<file path="config.mk">
export PLATFORM = asap7
export DESIGN_NAME = charmem_arbiter
export DESIGN_NICKNAME = d
export VERILOG_FILES = /design/src/rtl/charmem_arbiter_pkg.sv /design/src/rtl/charmem_arbiter_addr.sv /design/src/rtl/charmem_arbiter.sv
export SDC_FILE = /design/constraint.sdc
export NUM_CORES = 1
export LEC_CHECK = 0
export BUFFER_PORTS_ARGS = -buffer_cell BUFx2_ASAP7_75t_R
export CAP_MARGIN = 0
export CORE_UTILIZATION = 30
export CORNER = WC
export CTS_CLUSTER_SIZE = 10
export DETAILED_ROUTE_END_ITERATION = 10
export HOLD_SLACK_MARGIN = 5.0
export PLACE_DENSITY = 0.59
export SETUP_SLACK_MARGIN = 10.0
export SYNTH_ARGS = -nofsm -noshare
export SYNTH_HDL_FRONTEND = slang
export SYNTH_SLANG_ARGS = --single-unit
</file>
<file path="constraint.sdc">
# times in ps, capacitances in fF
create_clock -name clk -period 1230 [get_ports clk]
set_input_delay 307.5 -clock clk [delete_from_list [all_inputs] [get_ports clk]]
set_output_delay 307.5 -clock clk [all_outputs]
set_load 1 [all_outputs]
</file>
<file path="src/rtl/charmem_arbiter_pkg.sv">
// Shared constants for the character/attribute RAM arbiter: text geometry,
// blanking marker, in-flight tag encodings and the packed cell word layout.
package charmem_arbiter_pkg;

    localparam int COLS   = 80;
    localparam int ROWS   = 30;
    localparam int CELL_H = 16;
    localparam int MEM_AW = 12;

    localparam logic [9:0] BLANK_POS = 10'h3FF;

    localparam logic [1:0] TAG_NONE = 2'd0;
    localparam logic [1:0] TAG_VID  = 2'd1;
    localparam logic [1:0] TAG_HOST = 2'd2;

    // RAM word layout: {char[15:8], attr[7:0]}
    localparam int CHAR_MSB = 15;
    localparam int CHAR_LSB = 8;
    localparam int ATTR_MSB = 7;
    localparam int ATTR_LSB = 0;

endpackage

</file>
<file path="src/rtl/charmem_arbiter_addr.sv">
// Text cell (row, col) to linear RAM address, plus a bounds check.
// The multiply by the 80-column pitch is done as (row<<6)+(row<<4).
module charmem_addr
    import charmem_arbiter_pkg::*;
#(
    parameter int AW     = MEM_AW,
    parameter int N_COLS = COLS,
    parameter int N_ROWS = ROWS
)
(
    input  logic [6:0]    col,
    input  logic [5:0]    row,
    output logic [AW-1:0] addr,
    output logic          in_range
);

    // address is truncated to the RAM width; range flag guards both axes
    always_comb begin
        addr     = AW'(({8'd0, row} << 6) + ({8'd0, row} << 4) + {7'd0, col});
        in_range = ({1'b0, col} < 8'(N_COLS)) && ({1'b0, row} < 7'(N_ROWS));
    end

endmodule

</file>
<file path="src/rtl/charmem_arbiter.sv">
// Single-port character RAM arbiter: video scan-out fetches take priority,
// host reads/writes fill the remaining cycles of each 8-pixel cell.
//
//   tag      | meaning (command issued in the previous cycle)
//   ---------+--------------------------------------------------
//   NONE     | nothing outstanding, MEM_RDATA ignored
//   VID      | video fetch, MEM_RDATA loads {cell_char, cell_attr}
//   HOST     | host access, ACK pulses; reads load rdata
module charmem_arbiter
    import charmem_arbiter_pkg::*;
#(
    parameter int N_COLS   = COLS,
    parameter int N_ROWS   = ROWS,
    parameter int N_CELL_H = CELL_H,
    parameter int AW       = MEM_AW
)
(
    input  logic          clk,
    input  logic          rst_n,
    input  logic [9:0]    xpos,
    input  logic [9:0]    ypos,
    input  logic          req,
    input  logic          we,
    input  logic [6:0]    hcol,
    input  logic [4:0]    hrow,
    input  logic [15:0]   wdata,
    output logic          ack,
    output logic [15:0]   rdata,
    output logic [AW-1:0] mem_addr,
    output logic          mem_we,
    output logic [15:0]   mem_wdata,
    input  logic [15:0]   mem_rdata,
    output logic [7:0]    cell_char,
    output logic [7:0]    cell_attr
);

    logic          x_active, y_active;
    logic [7:0]    vcol_next;
    logic [9:0]    last_y_inc;
    logic [6:0]    vid_col;
    logic [5:0]    vid_row;
    logic [AW-1:0] vid_addr, host_addr;
    logic          vid_in_range, host_in_range;
    logic          cell_fetch, vid_fetch, host_go;

    logic          x_active_q, x_active_d;
    logic          hpend_q, hpend_d;
    logic [9:0]    last_y_q, last_y_d;
    logic [1:0]    tag_q, tag_d;
    logic [AW-1:0] mem_addr_q, mem_addr_d;
    logic          mem_we_q, mem_we_d;
    logic [15:0]   mem_wdata_q, mem_wdata_d;
    logic          ack_q, ack_d;
    logic [15:0]   rdata_q, rdata_d;
    logic [7:0]    cell_char_q, cell_char_d;
    logic [7:0]    cell_attr_q, cell_attr_d;

    // video cell coordinates: next column on this line, or column 0 of the
    // upcoming line while a line-start fetch is pending
    always_comb begin
        x_active   = (xpos != BLANK_POS);
        y_active   = (ypos != BLANK_POS);
        vcol_next  = {1'b0, xpos[9:3]} + 8'd1;
        last_y_inc = last_y_q + 10'd1;
        if (hpend_q) begin
            vid_col = '0;
            vid_row = (last_y_inc == 10'(N_ROWS * N_CELL_H)) ?
                      6'd0 : 6'(last_y_inc / 10'(N_CELL_H));
        end else begin
            vid_col = vcol_next[6:0];
            vid_row = 6'(last_y_q / 10'(N_CELL_H));
        end
    end

    charmem_addr #(.AW(AW), .N_COLS(N_COLS), .N_ROWS(N_ROWS)) u_vid_addr (
        .col      (vid_col),
        .row      (vid_row),
        .addr     (vid_addr),
        .in_range (vid_in_range)
    );

    charmem_addr #(.AW(AW), .N_COLS(N_COLS), .N_ROWS(N_ROWS)) u_host_addr (
        .col      (hcol),
        .row      ({1'b0, hrow}),
        .addr     (host_addr),
        .in_range (host_in_range)
    );

    // slot decision: video owns the slot when it fetches; the host may only
    // start when nothing of its own is in flight and ACK is not showing
    always_comb begin
        cell_fetch = y_active && (xpos[2:0] == 3'd6) && !vcol_next[7];
        vid_fetch  = (hpend_q || cell_fetch) && vid_in_range;
        host_go    = req && !vid_fetch && (tag_q != TAG_HOST) && !ack_q;
    end

    // next-state: retire last cycle's command, then issue this cycle's
    always_comb begin
        x_active_d  = x_active;
        hpend_d     = !x_active && x_active_q;
        last_y_d    = (x_active && y_active) ? ypos : last_y_q;
        tag_d       = TAG_NONE;
        mem_addr_d  = mem_addr_q;
        mem_we_d    = 1'b0;
        mem_wdata_d = mem_wdata_q;
        ack_d       = 1'b0;
        rdata_d     = rdata_q;
        cell_char_d = cell_char_q;
        cell_attr_d = cell_attr_q;

        case (tag_q)
            TAG_VID: begin
                cell_char_d = mem_rdata[CHAR_MSB:CHAR_LSB];
                cell_attr_d = mem_rdata[ATTR_MSB:ATTR_LSB];
            end
            TAG_HOST: begin
                ack_d = 1'b1;
                // mem_we_q still reflects whether the returning access was a write
                if (!mem_we_q) begin
                    rdata_d = mem_rdata;
                end
            end
            default: ;
        endcase

        if (vid_fetch) begin
            mem_addr_d = vid_addr;
            tag_d      = TAG_VID;
        end else if (host_go) begin
            if (host_in_range) begin
                mem_addr_d = host_addr;
                mem_we_d   = we;
                if (we) begin
                    mem_wdata_d = wdata;
                end
                tag_d = TAG_HOST;
            end else begin
                // bad address never reaches the RAM; complete immediately
                ack_d   = 1'b1;
                rdata_d = '0;
            end
        end
    end

    // state registers, all cleared by reset so an in-flight command is lost
    always_ff @(posedge clk or negedge rst_n) begin
        if (!rst_n) begin
            x_active_q  <= 1'b0;
            hpend_q     <= 1'b0;
            last_y_q    <= '0;
            tag_q       <= TAG_NONE;
            mem_addr_q  <= '0;
            mem_we_q    <= 1'b0;
            mem_wdata_q <= '0;
            ack_q       <= 1'b0;
            rdata_q     <= '0;
            cell_char_q <= '0;
            cell_attr_q <= '0;
        end else begin
            x_active_q  <= x_active_d;
            hpend_q     <= hpend_d;
            last_y_q    <= last_y_d;
            tag_q       <= tag_d;
            mem_addr_q  <= mem_addr_d;
            mem_we_q    <= mem_we_d;
            mem_wdata_q <= mem_wdata_d;
            ack_q       <= ack_d;
            rdata_q     <= rdata_d;
            cell_char_q <= cell_char_d;
            cell_attr_q <= cell_attr_d;
        end
    end

    assign ack       = ack_q;
    assign rdata     = rdata_q;
    assign mem_addr  = mem_addr_q;
    assign mem_we    = mem_we_q;
    assign mem_wdata = mem_wdata_q;
    assign cell_char = cell_char_q;
    assign cell_attr = cell_attr_q;

endmodule
</file>
==> results of run 1 <==
[Yosys cell counts (3+ instances only)]
cell type | instances | area share [%]
AOI22x1 | 4 | 0.82
DFFASRHQNx1 | 76 | 40
OR5x1 | 4 | 0.65
OR2x2 | 13 | 1.6
XNOR2x2 | 18 | 4.0
FAx1 | 6 | 1.7
AND2x2 | 16 | 2.0
OR3x1 | 15 | 1.8
OA22x2 | 3 | 0.61
AND3x1 | 14 | 1.7
OA211x2 | 26 | 4.2
OAI21x1 | 6 | 0.98
MAJx2 | 3 | 0.55
NOR2x1 | 46 | 5.6
AOI21x1 | 5 | 0.82
AND4x1 | 9 | 1.3
INVx1 | 88 | 5.4
AO21x1 | 53 | 6.5
BUFx3 | 4 | 0.49
BUFx2 | 28 | 2.9
NAND3x1 | 4 | 0.90
AO31x2 | 3 | 0.98
NAND2x1 | 29 | 3.5
NOR3x1 | 5 | 1.1
OR4x1 | 5 | 0.71
OA21x2 | 11 | 1.6
XOR2x2 | 6 | 1.3
BUFx6f | 12 | 2.4
[worst max path at each step]
stage,from,end,depth (start not counted)
3_3_place_gp,xpos[3],mem_addr[9],13
2_1_floorplan,xpos[7],mem_addr[9],12
6_report,hpend_q,mem_addr[9],11
5_1_grt,hpend_q,mem_addr[9],12
3_5_place_dp,xpos[3],mem_addr[9],13
4_1_cts,hpend_q,mem_addr[9],12
[registers in the layout (all words and copies together) (netlist names), 2 cells and up]
name	flops
cell_char	8
mem_addr	12
cell_attr	8
rdata	16
last_y_q	10
tag_q	2
mem_wdata	16
[power by group through the flow]
stage / sequential [mW] / clock (mW) / combinational, mW
final: 0.0854 / 0.0388 / 0.0808
after global routing: 0.0866 / 0.0417 / 0.0859
after CTS: 0.0857 / 0.0397 / 0.0820
after detailed placement: 0.0871 / 0 / 0.0817
after global placement: 0.0870 / 0 / 0.0814
after floorplan: 0.0853 / 0 / 0.0643
[routing by layer]
layer	part of all wire, %	wire [µm]	GRT usage [%]	up-vias
M1	-	-	-	1972
M3	45	674	11.1	276
M2	41	614	13.9	2747
M5	3.7	55	1.70	0
M4	9.4	140	2.48	63
M6	0	0	0	0
M7	0	0	0	-
[metrics by stage]
stage	hold slack [ps]	utilization [%]
global placement	76.4	35.9
global route	78.4	36.8
detailed placement	77.3	35.9
CTS	76.4	36.8
finish	75.8	36.8
floorplan	75.6	-
[cell type report]
cell class / instances / area, µm² / share of cell area, %
timing repair buffer: 133 / 9.75 / 11.4
clock buffer: 9 / 0.919 / 1.07
tie: 76 / 3.32 / 3.88
multi-input combinational: 317 / 34.4 / 40.1
tap: 112 / 3.27 / 3.81
sequential: 76 / 28.8 / 33.6
clock inverter: 7 / 1.24 / 1.45
inverter: 90 / 4.04 / 4.71
[kinds of logic after synthesis]
kind of cell / share of synthesized area, %
buffers and inverters: 11.6
AND/OR/NAND/NOR: 21.6
flip-flops: 40.3
adder cells (fa/ha/maj): 2.26
XOR/XNOR: 5.38
other: 0.0612
AO/OA/AOI/OAI: 18.8
==> flow_summary.json, run 1 <==
{
  "status": "finished clean",
  "slew_headroom_pct": 26.0,
  "skew_ps": 7.18,
  "core_area_um2": 233,
  "r2r_cells": 11,
  "cts_sinks": 76,
  "reg2reg_slack_ps": 301,
  "syn-cell-area_um2": 71.5,
  "hold_buffers": 0,
  "placementRows": 56,
  "start_util_pct": 30.7,
  "fp.dieW_um": 17.4,
  "timing.final.crit_share_pct": 75.5,
  "setup_slack_ps": 301,
  "clockRootBuffer": "BUFx4",
  "final_common_cell": "BUFx2",
  "syn-instance-count": 529,
  "final_area_um2": 85.7,
  "die_area_um2": 304,
  "arrival_ps": 999,
  "critical_path.slowest_cell": "DFFASRHQNx1",
  "route.vias.total": 5058,
  "async_flop_share_pct": 100,
  "cts_setup_buffers": 0,
  "yosys_most_used_dff": "DFFASRHQNx1",
  "grt_pass1_vias": 4712,
  "drive_above_1_share_pct": 36.3,
  "synth_warnings": 1,
  "ios": 130,
  "maxCapViolations": 0,
  "combPwrFrac_pct": 39.4,
  "antenna_cells": 0,
  "area_growth_syn_to_layout_pct": 19.9,
  "slew_viol_final": 0,
  "grt_pass1_wl_um": 2320,
  "hp-start": "x_active_q",
  "place_inst": 804,
  "ys_seq_elements": 76,
  "grt.total_usage_pct": 5.94,
  "hold_path_class": "reg -> reg",
  "finalCriticalPeriod_ps": 929,
  "cp_data_required_time_ps": 1301,
  "drc": 0,
  "post-dp-hpwl_um": 1140,
  "portBuffers": 129,
  "tightest_slew_ps": 237,
  "avgSynthCellArea_um2": 0.135,
  "whs_endpoint": "hpend_q",
  "finalPower_mw": 0.205,
  "hold_viol_final": 0,
  "p_sw_mw": 0.0710,
  "grt_max_degree": 45,
  "setup_viol_count_final": 0,
  "cts_buffer_depth": 2,
  "clkPwrFrac_pct": 18.9,
  "first_iter_violations": 114,
  "regToRegEndpoint": "mem_addr[9]",
  "pre_cts_slack_ps": 233,
  "swShare_pct": 34.6,
  "r2r-start": "hpend_q",
  "h-tree-depth": 3,
  "max_stage_delay_ps": 184,
  "cts_resized": 0,
  "cts_tree": "built",
  "cp-end-kind": "flop",
  "setup_tns_ps": 0,
  "routed_wl_um": 1480,
  "holdPathStages": 1,
  "wire_per_inst_um": 1.81,
  "path_clk_slew_ps": 42,
  "crit_chain": "OR5x1 -> OAI21x1 -> NAND3x1 -> OR2x2 -> INVx1 -> FAx1 -> OR4x1 -> OA211x2 -> OA211x2 -> AOI221x1 -> OA22x2",
  "p_seq_share_pct": 41.7,
  "ant_nets": 0,
  "finalWeightedCongestion": 0.548,
  "via_per_inst": 6.17,
  "final_cell_count_no_fill": 820,
  "first_pass_iters": 3,
  "path_class": "reg -> reg",
  "ir_drop_mv": 0.677,
  "startpoint_type": "flop",
  "post_synth_num_cell_types": 42,
  "crit_family": "simple AND/OR/NAND/NOR gates",
  "critical_path.max_fanout": 21,
  "layout_common_cells": "BUFx2 (131), INVx1 (88), DFFASRHQNx1 (76), TIEHIx1 (76), AO21x1 (53)",
  "die_h_um": 17.4,
  "max_freq_mhz": 1080,
  "grt.overflow.total": 0,
  "intPower_mw": 0.133,
  "nNetsFinal": 777,
  "critPathMostFrequentCell": "OA211x2",
  "p_per_area_nw_per_um2": 2390,
  "ys_seq_area_share_pct": 40.3,
  "rsz0062_at_grt": "no",
  "leakagePower_nw": 744,
  "num-fill-cells": 1218,
  "path_buf_inv": 1,
  "numCtsBuffers": 9,
  "clock_latency_ps": 98,
  "placed_cell_area_um2": 83.5
}
No activity file was read; power rests on OpenSTA's default activity.
==> run 2: changes to the inputs <==
Settings changed: PLACE_DENSITY 0.59 to 0.61.
Clock period 1230 ps to 840 ps, I/O delays scaled along.
==> run 2 against run 1 <==
Via count increased by 0.36%. Clock-buffer cell count unchanged. Total power is 45% higher. Utilization grew 0.53 points. Sequential power is 45% higher. Non-clock buffer count rose by 17. Critical endpoint unchanged. Largest cell class unchanged.
==> flow_summary.json, run 2 (synthesis gave the netlist of run 1 again) <==
{
  "rsz0062_at_grt": "no",
  "finalCriticalPeriod_ps": 802,
  "cts_sinks": 76,
  "die_h_um": 17.4,
  "path_clk_slew_ps": 40,
  "finalPower_mw": 0.298,
  "antenna_cells": 0,
  "status": "finished clean",
  "routed_wl_um": 1460,
  "grt_max_degree": 50,
  "arrival_ps": 870,
  "via_per_inst": 6.06,
  "clockRootBuffer": "BUFx4",
  "route.vias.total": 5076,
  "ios": 130,
  "path_buf_inv": 1,
  "utilization_pct": 37.4,
  "max_stage_delay_ps": 121,
  "cp-end-kind": "flop",
  "route.m4.wl_um": 142,
  "cts_tree": "built",
  "drive_above_1_share_pct": 37.8,
  "h-tree-depth": 3,
  "start_util_pct": 30.7,
  "wl_m3_um": 653,
  "finalWeightedCongestion": 0.550,
  "crit_chain": "OR4x1 -> BUFx2 -> OAI21x1 -> AO22x2 -> AND2x4 -> FAx1 -> FAx1 -> OR2x2 -> AO31x2 -> OA211x2 -> OA211x2 -> AOI221x1 -> OA22x2",
  "post-dp-hpwl_um": 1140,
  "path_class": "reg -> reg",
  "leakagePower_nw": 767,
  "hold_path_class": "reg -> reg",
  "drc": 0,
  "layout_common_cells": "BUFx2 (145), INVx1 (88), DFFASRHQNx1 (76), TIEHIx1 (76), AO21x1 (53)",
  "grt_pass1_vias": 4704,
  "ir_drop_mv": 1.06,
  "pre_cts_slack_ps": -29.6,
  "cp_data_required_time_ps": 908,
  "hold_viol_final": 0,
  "slew_headroom_pct": 23.8,
  "critical_path.max_fanout": 8,
  "critical_path.slowest_cell": "FAx1",
  "tightest_slew_ps": 244,
  "setup_slack_ps": 38.0,
  "p_per_area_nw_per_um2": 3430,
  "cts_buffer_depth": 2,
  "area_growth_syn_to_layout_pct": 21.6,
  "grt.overflow.total": 0,
  "setup_viol_count_final": 0,
  "clock_latency_ps": 95,
  "final_common_cell": "BUFx2",
  "portBuffers": 129,
  "placementRows": 56,
  "first_pass_iters": 5,
  "fp.dieW_um": 17.4,
  "max_freq_mhz": 1250,
  "first_iter_violations": 59,
  "crit_start": "last_y_q[0]",
  "setup_tns_ps": 0,
  "r2r-start": "last_y_q[0]",
  "hp-start": "x_active_q",
  "maxCapViolations": 0,
  "wl_m2_um": 597,
  "ant_nets": 0,
  "grt.total_usage_pct": 5.93,
  "slew_viol_final": 0,
  "die_area_um2": 304,
  "wire_per_inst_um": 1.74,
  "startpoint_type": "flop",
  "nNetsFinal": 794,
  "grt_pass1_wl_um": 2340,
  "skew_ps": 6.21,
  "core_area_um2": 233,
  "timing.final.crit_share_pct": 95.5,
  "numCtsBuffers": 9,
  "crit_family": "compound AO/OA/AOI/OAI gates"
}
run 2: power by group:
part	leakage (nW)	internal (mW)	switching [mW]
Combinational	558	0.0674	0.0519
Sequential	182	0.109	0.0155
Clock	26.9	0.0195	0.0343
Total	767	0.196	0.102
run 2: metal layers:
layer / GRT usage [%] / vias to the layer above / part of all wire [%]
M7: 0 / - / 0
M1: - / 2006 / -
M2: 13.8 / 2724 / 41
M4: 2.35 / 67 / 9.7
M5: 2.02 / 0 / 4.5
M6: 0 / 0 / 0
M3: 11.0 / 279 / 45
run 2: metrics by stage:
step / std cells / cell area [µm²] / hold slack (ps)
after floorplan: 604 / 74.8 / 75.6
after global placement: 816 / 84.5 / 76.7
after detailed placement: 816 / 84.5 / 77.1
after CTS: 832 / 86.6 / 76.6
after global routing: 837 / 86.9 / 79.5
final: 837 / 86.9 / 76.2
run 2: timing repair:
item	in CTS	in global routing
setup buffers	0	5
hold buffers	0	0
endpoints found under the setup margin	0	1
gates resized for setup	0	1
run 2: final timing paths:
check	to	slack, ps	depth (start not counted)
setup / recovery	mem_addr[9]	38	13
hold / removal	hpend_q	76	1
setup reg to reg	mem_addr[9]	38	13
hold reg to reg	hpend_q	76	1
max in group asynchronous	last_y_q[7]	521	2
min in group asynchronous	cell_char[3]	140	1
run 2: cell type report:
class                      instances  area, µm²
timing repair buffer             150       11.1
clock inverter                     7       1.14
inverter                          90       4.04
tap                              112       3.27
tie                               76       3.32
fill                            1149        146
multi-input combinational        317       34.4
clock buffer                       9      0.919
sequential                        76       28.8
run 2: worst register-to-register path, delay by kind of cell (launching register included):
kind / cells / stage delay (ps)
flip-flops: 1 / 112
AND/OR/NAND/NOR: 3 / 157
AO/OA/AOI/OAI: 7 / 275
buffers and inverters: 1 / 55
adder cells (fa/ha/maj): 2 / 177
==> run 3: changes to the inputs <==
Settings changed: CELL_PAD_IN_SITES_DETAIL_PLACEMENT set to 1, CELL_PAD_IN_SITES_GLOBAL_PLACEMENT set to 1, CORE_ASPECT_RATIO set to 1.1, PLACE_DENSITY 0.61 to 0.72, SLEW_MARGIN set to 10.
==> run 3 against run 2 <==
Utilization decreased by 0.099 points. Wire length increased by 7.2%. Hold slack improved by 1.4 ps. Clock-buffer cell count unchanged. Cell count increased by 0.96%. Via count increased by 1.2%. Largest power group unchanged. Design area increased by 0.29%. Combinational power about the same. Critical path depth decreased by 1. Clock skew increased by 1.0 ps. First-iteration DRC count increased by 54%. Sequential power about the same.
==> flow_summary.json, run 3 (synthesis gave the netlist of run 1 again) <==
{
  "status": "finished clean",
  "grt.total_usage_pct": 6.36,
  "rsz0062_at_grt": "no",
  "cts_buffer_depth": 2,
  "route.vias.total": 5136,
  "path_clk_slew_ps": 43,
  "finalWeightedCongestion": 0.553,
  "reg2reg_slack_ps": 39,
  "hold_buffers": 0,
  "wl_m3_um": 718,
  "grt_max_degree": 42,
  "tightest_slew_ps": 223,
  "ir_drop_mv": 1.01,
  "clock_latency_ps": 96,
  "placementRows": 59,
  "routed_wl_um": 1560,
  "ios": 130,
  "wire_per_inst_um": 1.85,
  "startpoint_type": "flop",
  "cp-end-kind": "flop",
  "route.m4.wl_um": 105,
  "max_freq_mhz": 1250,
  "hold_viol_final": 0,
  "hold_path_class": "reg -> reg",
  "fp.dieW_um": 16.7,
  "r2r-start": "last_y_q[3]",
  "cts_setup_buffers": 0,
  "first_pass_iters": 3,
  "crit_start": "last_y_q[3]",
  "nNetsFinal": 796,
  "via_per_inst": 6.08,
  "critical_path.max_fanout": 6,
  "finalPower_mw": 0.300,
  "cp_data_required_time_ps": 909,
  "grt.overflow.total": 0,
  "grt_pass1_vias": 5049,
  "dr.max_layer_used": "M5",
  "finalCriticalPeriod_ps": 801,
  "layout_common_cells": "BUFx2 (148), INVx1 (88), DFFASRHQNx1 (76), TIEHIx1 (76), AO21x1 (53)",
  "final_common_cell": "BUFx2",
  "area_growth_syn_to_layout_pct": 21.9,
  "p_per_area_nw_per_um2": 3440,
  "clockRootBuffer": "BUFx4",
  "leakagePower_nw": 765,
  "numCtsBuffers": 9,
  "drive_above_1_share_pct": 38.0,
  "path_class": "reg -> reg",
  "antenna_cells": 0,
  "h-tree-depth": 3,
  "wl_m2_um": 668,
  "r2r_cells": 12,
  "timing.final.crit_share_pct": 95.4,
  "cts_resized": 0,
  "grt_pass1_wl_um": 2500,
  "regToRegEndpoint": "mem_addr[9]",
  "maxCapViolations": 0,
  "start_util_pct": 30.6,
  "portBuffers": 129,
  "cts_sinks": 76,
  "slew_viol_final": 0,
  "setup_viol_count_final": 0,
  "core_area_um2": 234,
  "drc": 0,
  "cts_tree": "built",
  "first_iter_violations": 91,
  "die_area_um2": 304,
  "ant_nets": 0,
  "endpoint": "mem_addr[9]",
  "skew_ps": 7.26,
  "arrival_ps": 871,
  "setup_tns_ps": 0,
  "slew_headroom_pct": 30.3,
  "post-dp-hpwl_um": 1230,
  "die_h_um": 18.2
}
==> run 3: layout make-up <==
class,count,area (µm²)
fill,1452,147
multi-input combinational,317,34.4
sequential,76,28.8
timing repair buffer,152,11.2
inverter,90,4.04
tap,118,3.44
tie,76,3.32
clock inverter,7,1.14
clock buffer,9,0.919
==> run 3: worst min-delay path by stage <==
stage,startpoint,to,slack (ps),depth (start not counted)
2_1_floorplan,x_active_q,hpend_q,76,1
3_3_place_gp,x_active_q,hpend_q,77,1
3_5_place_dp,x_active_q,hpend_q,79,1
4_1_cts,x_active_q,hpend_q,79,1
5_1_grt,x_active_q,hpend_q,80,1
6_report,x_active_q,hpend_q,78,1
==> run 3: critical path: stages (launching register included) <==
cell and delay [ps]:
DFFASRHQNx1 109, OR5x1 113, OAI21x1 61, NAND3x1 32, OR2x2 44, INVx1 38
FAx1 116, OR2x2 58, AO31x2 37, OA211x2 57, OA211x2 50, AOI221x1 24
OA22x2 35
==> run 3: report_power, final <==
group | total (mW) | leakage, nW | switching (mW) | internal, mW
registers | 0.125 | 182 | 0.0159 | 0.109
clock network | 0.0552 | 26.9 | 0.0356 | 0.0196
logic | 0.120 | 556 | 0.0523 | 0.0674
==> run 3: per-layer routing <==
layer  track usage [%]  vias up
M7                   0        -
M2                14.9     2802
M3                12.1      245
M6                   0        0
M4                1.89       79
M5                2.31        0
M1                   -     2010
==> run 3: stage by stage <==
step	setup WS, ps	instances	area [µm²]	util (%)	hold slack, ps
2_1_floorplan	16.3	604	74.8	-	75.6
3_3_place_gp	15.3	829	85.1	36.4	76.5
3_5_place_dp	11.2	829	85.1	36.4	78.9
4_1_cts	38.2	845	87.2	37.3	78.5
5_1_grt	10.6	845	87.2	37.3	79.5
6_report	38.6	845	87.2	37.3	77.6
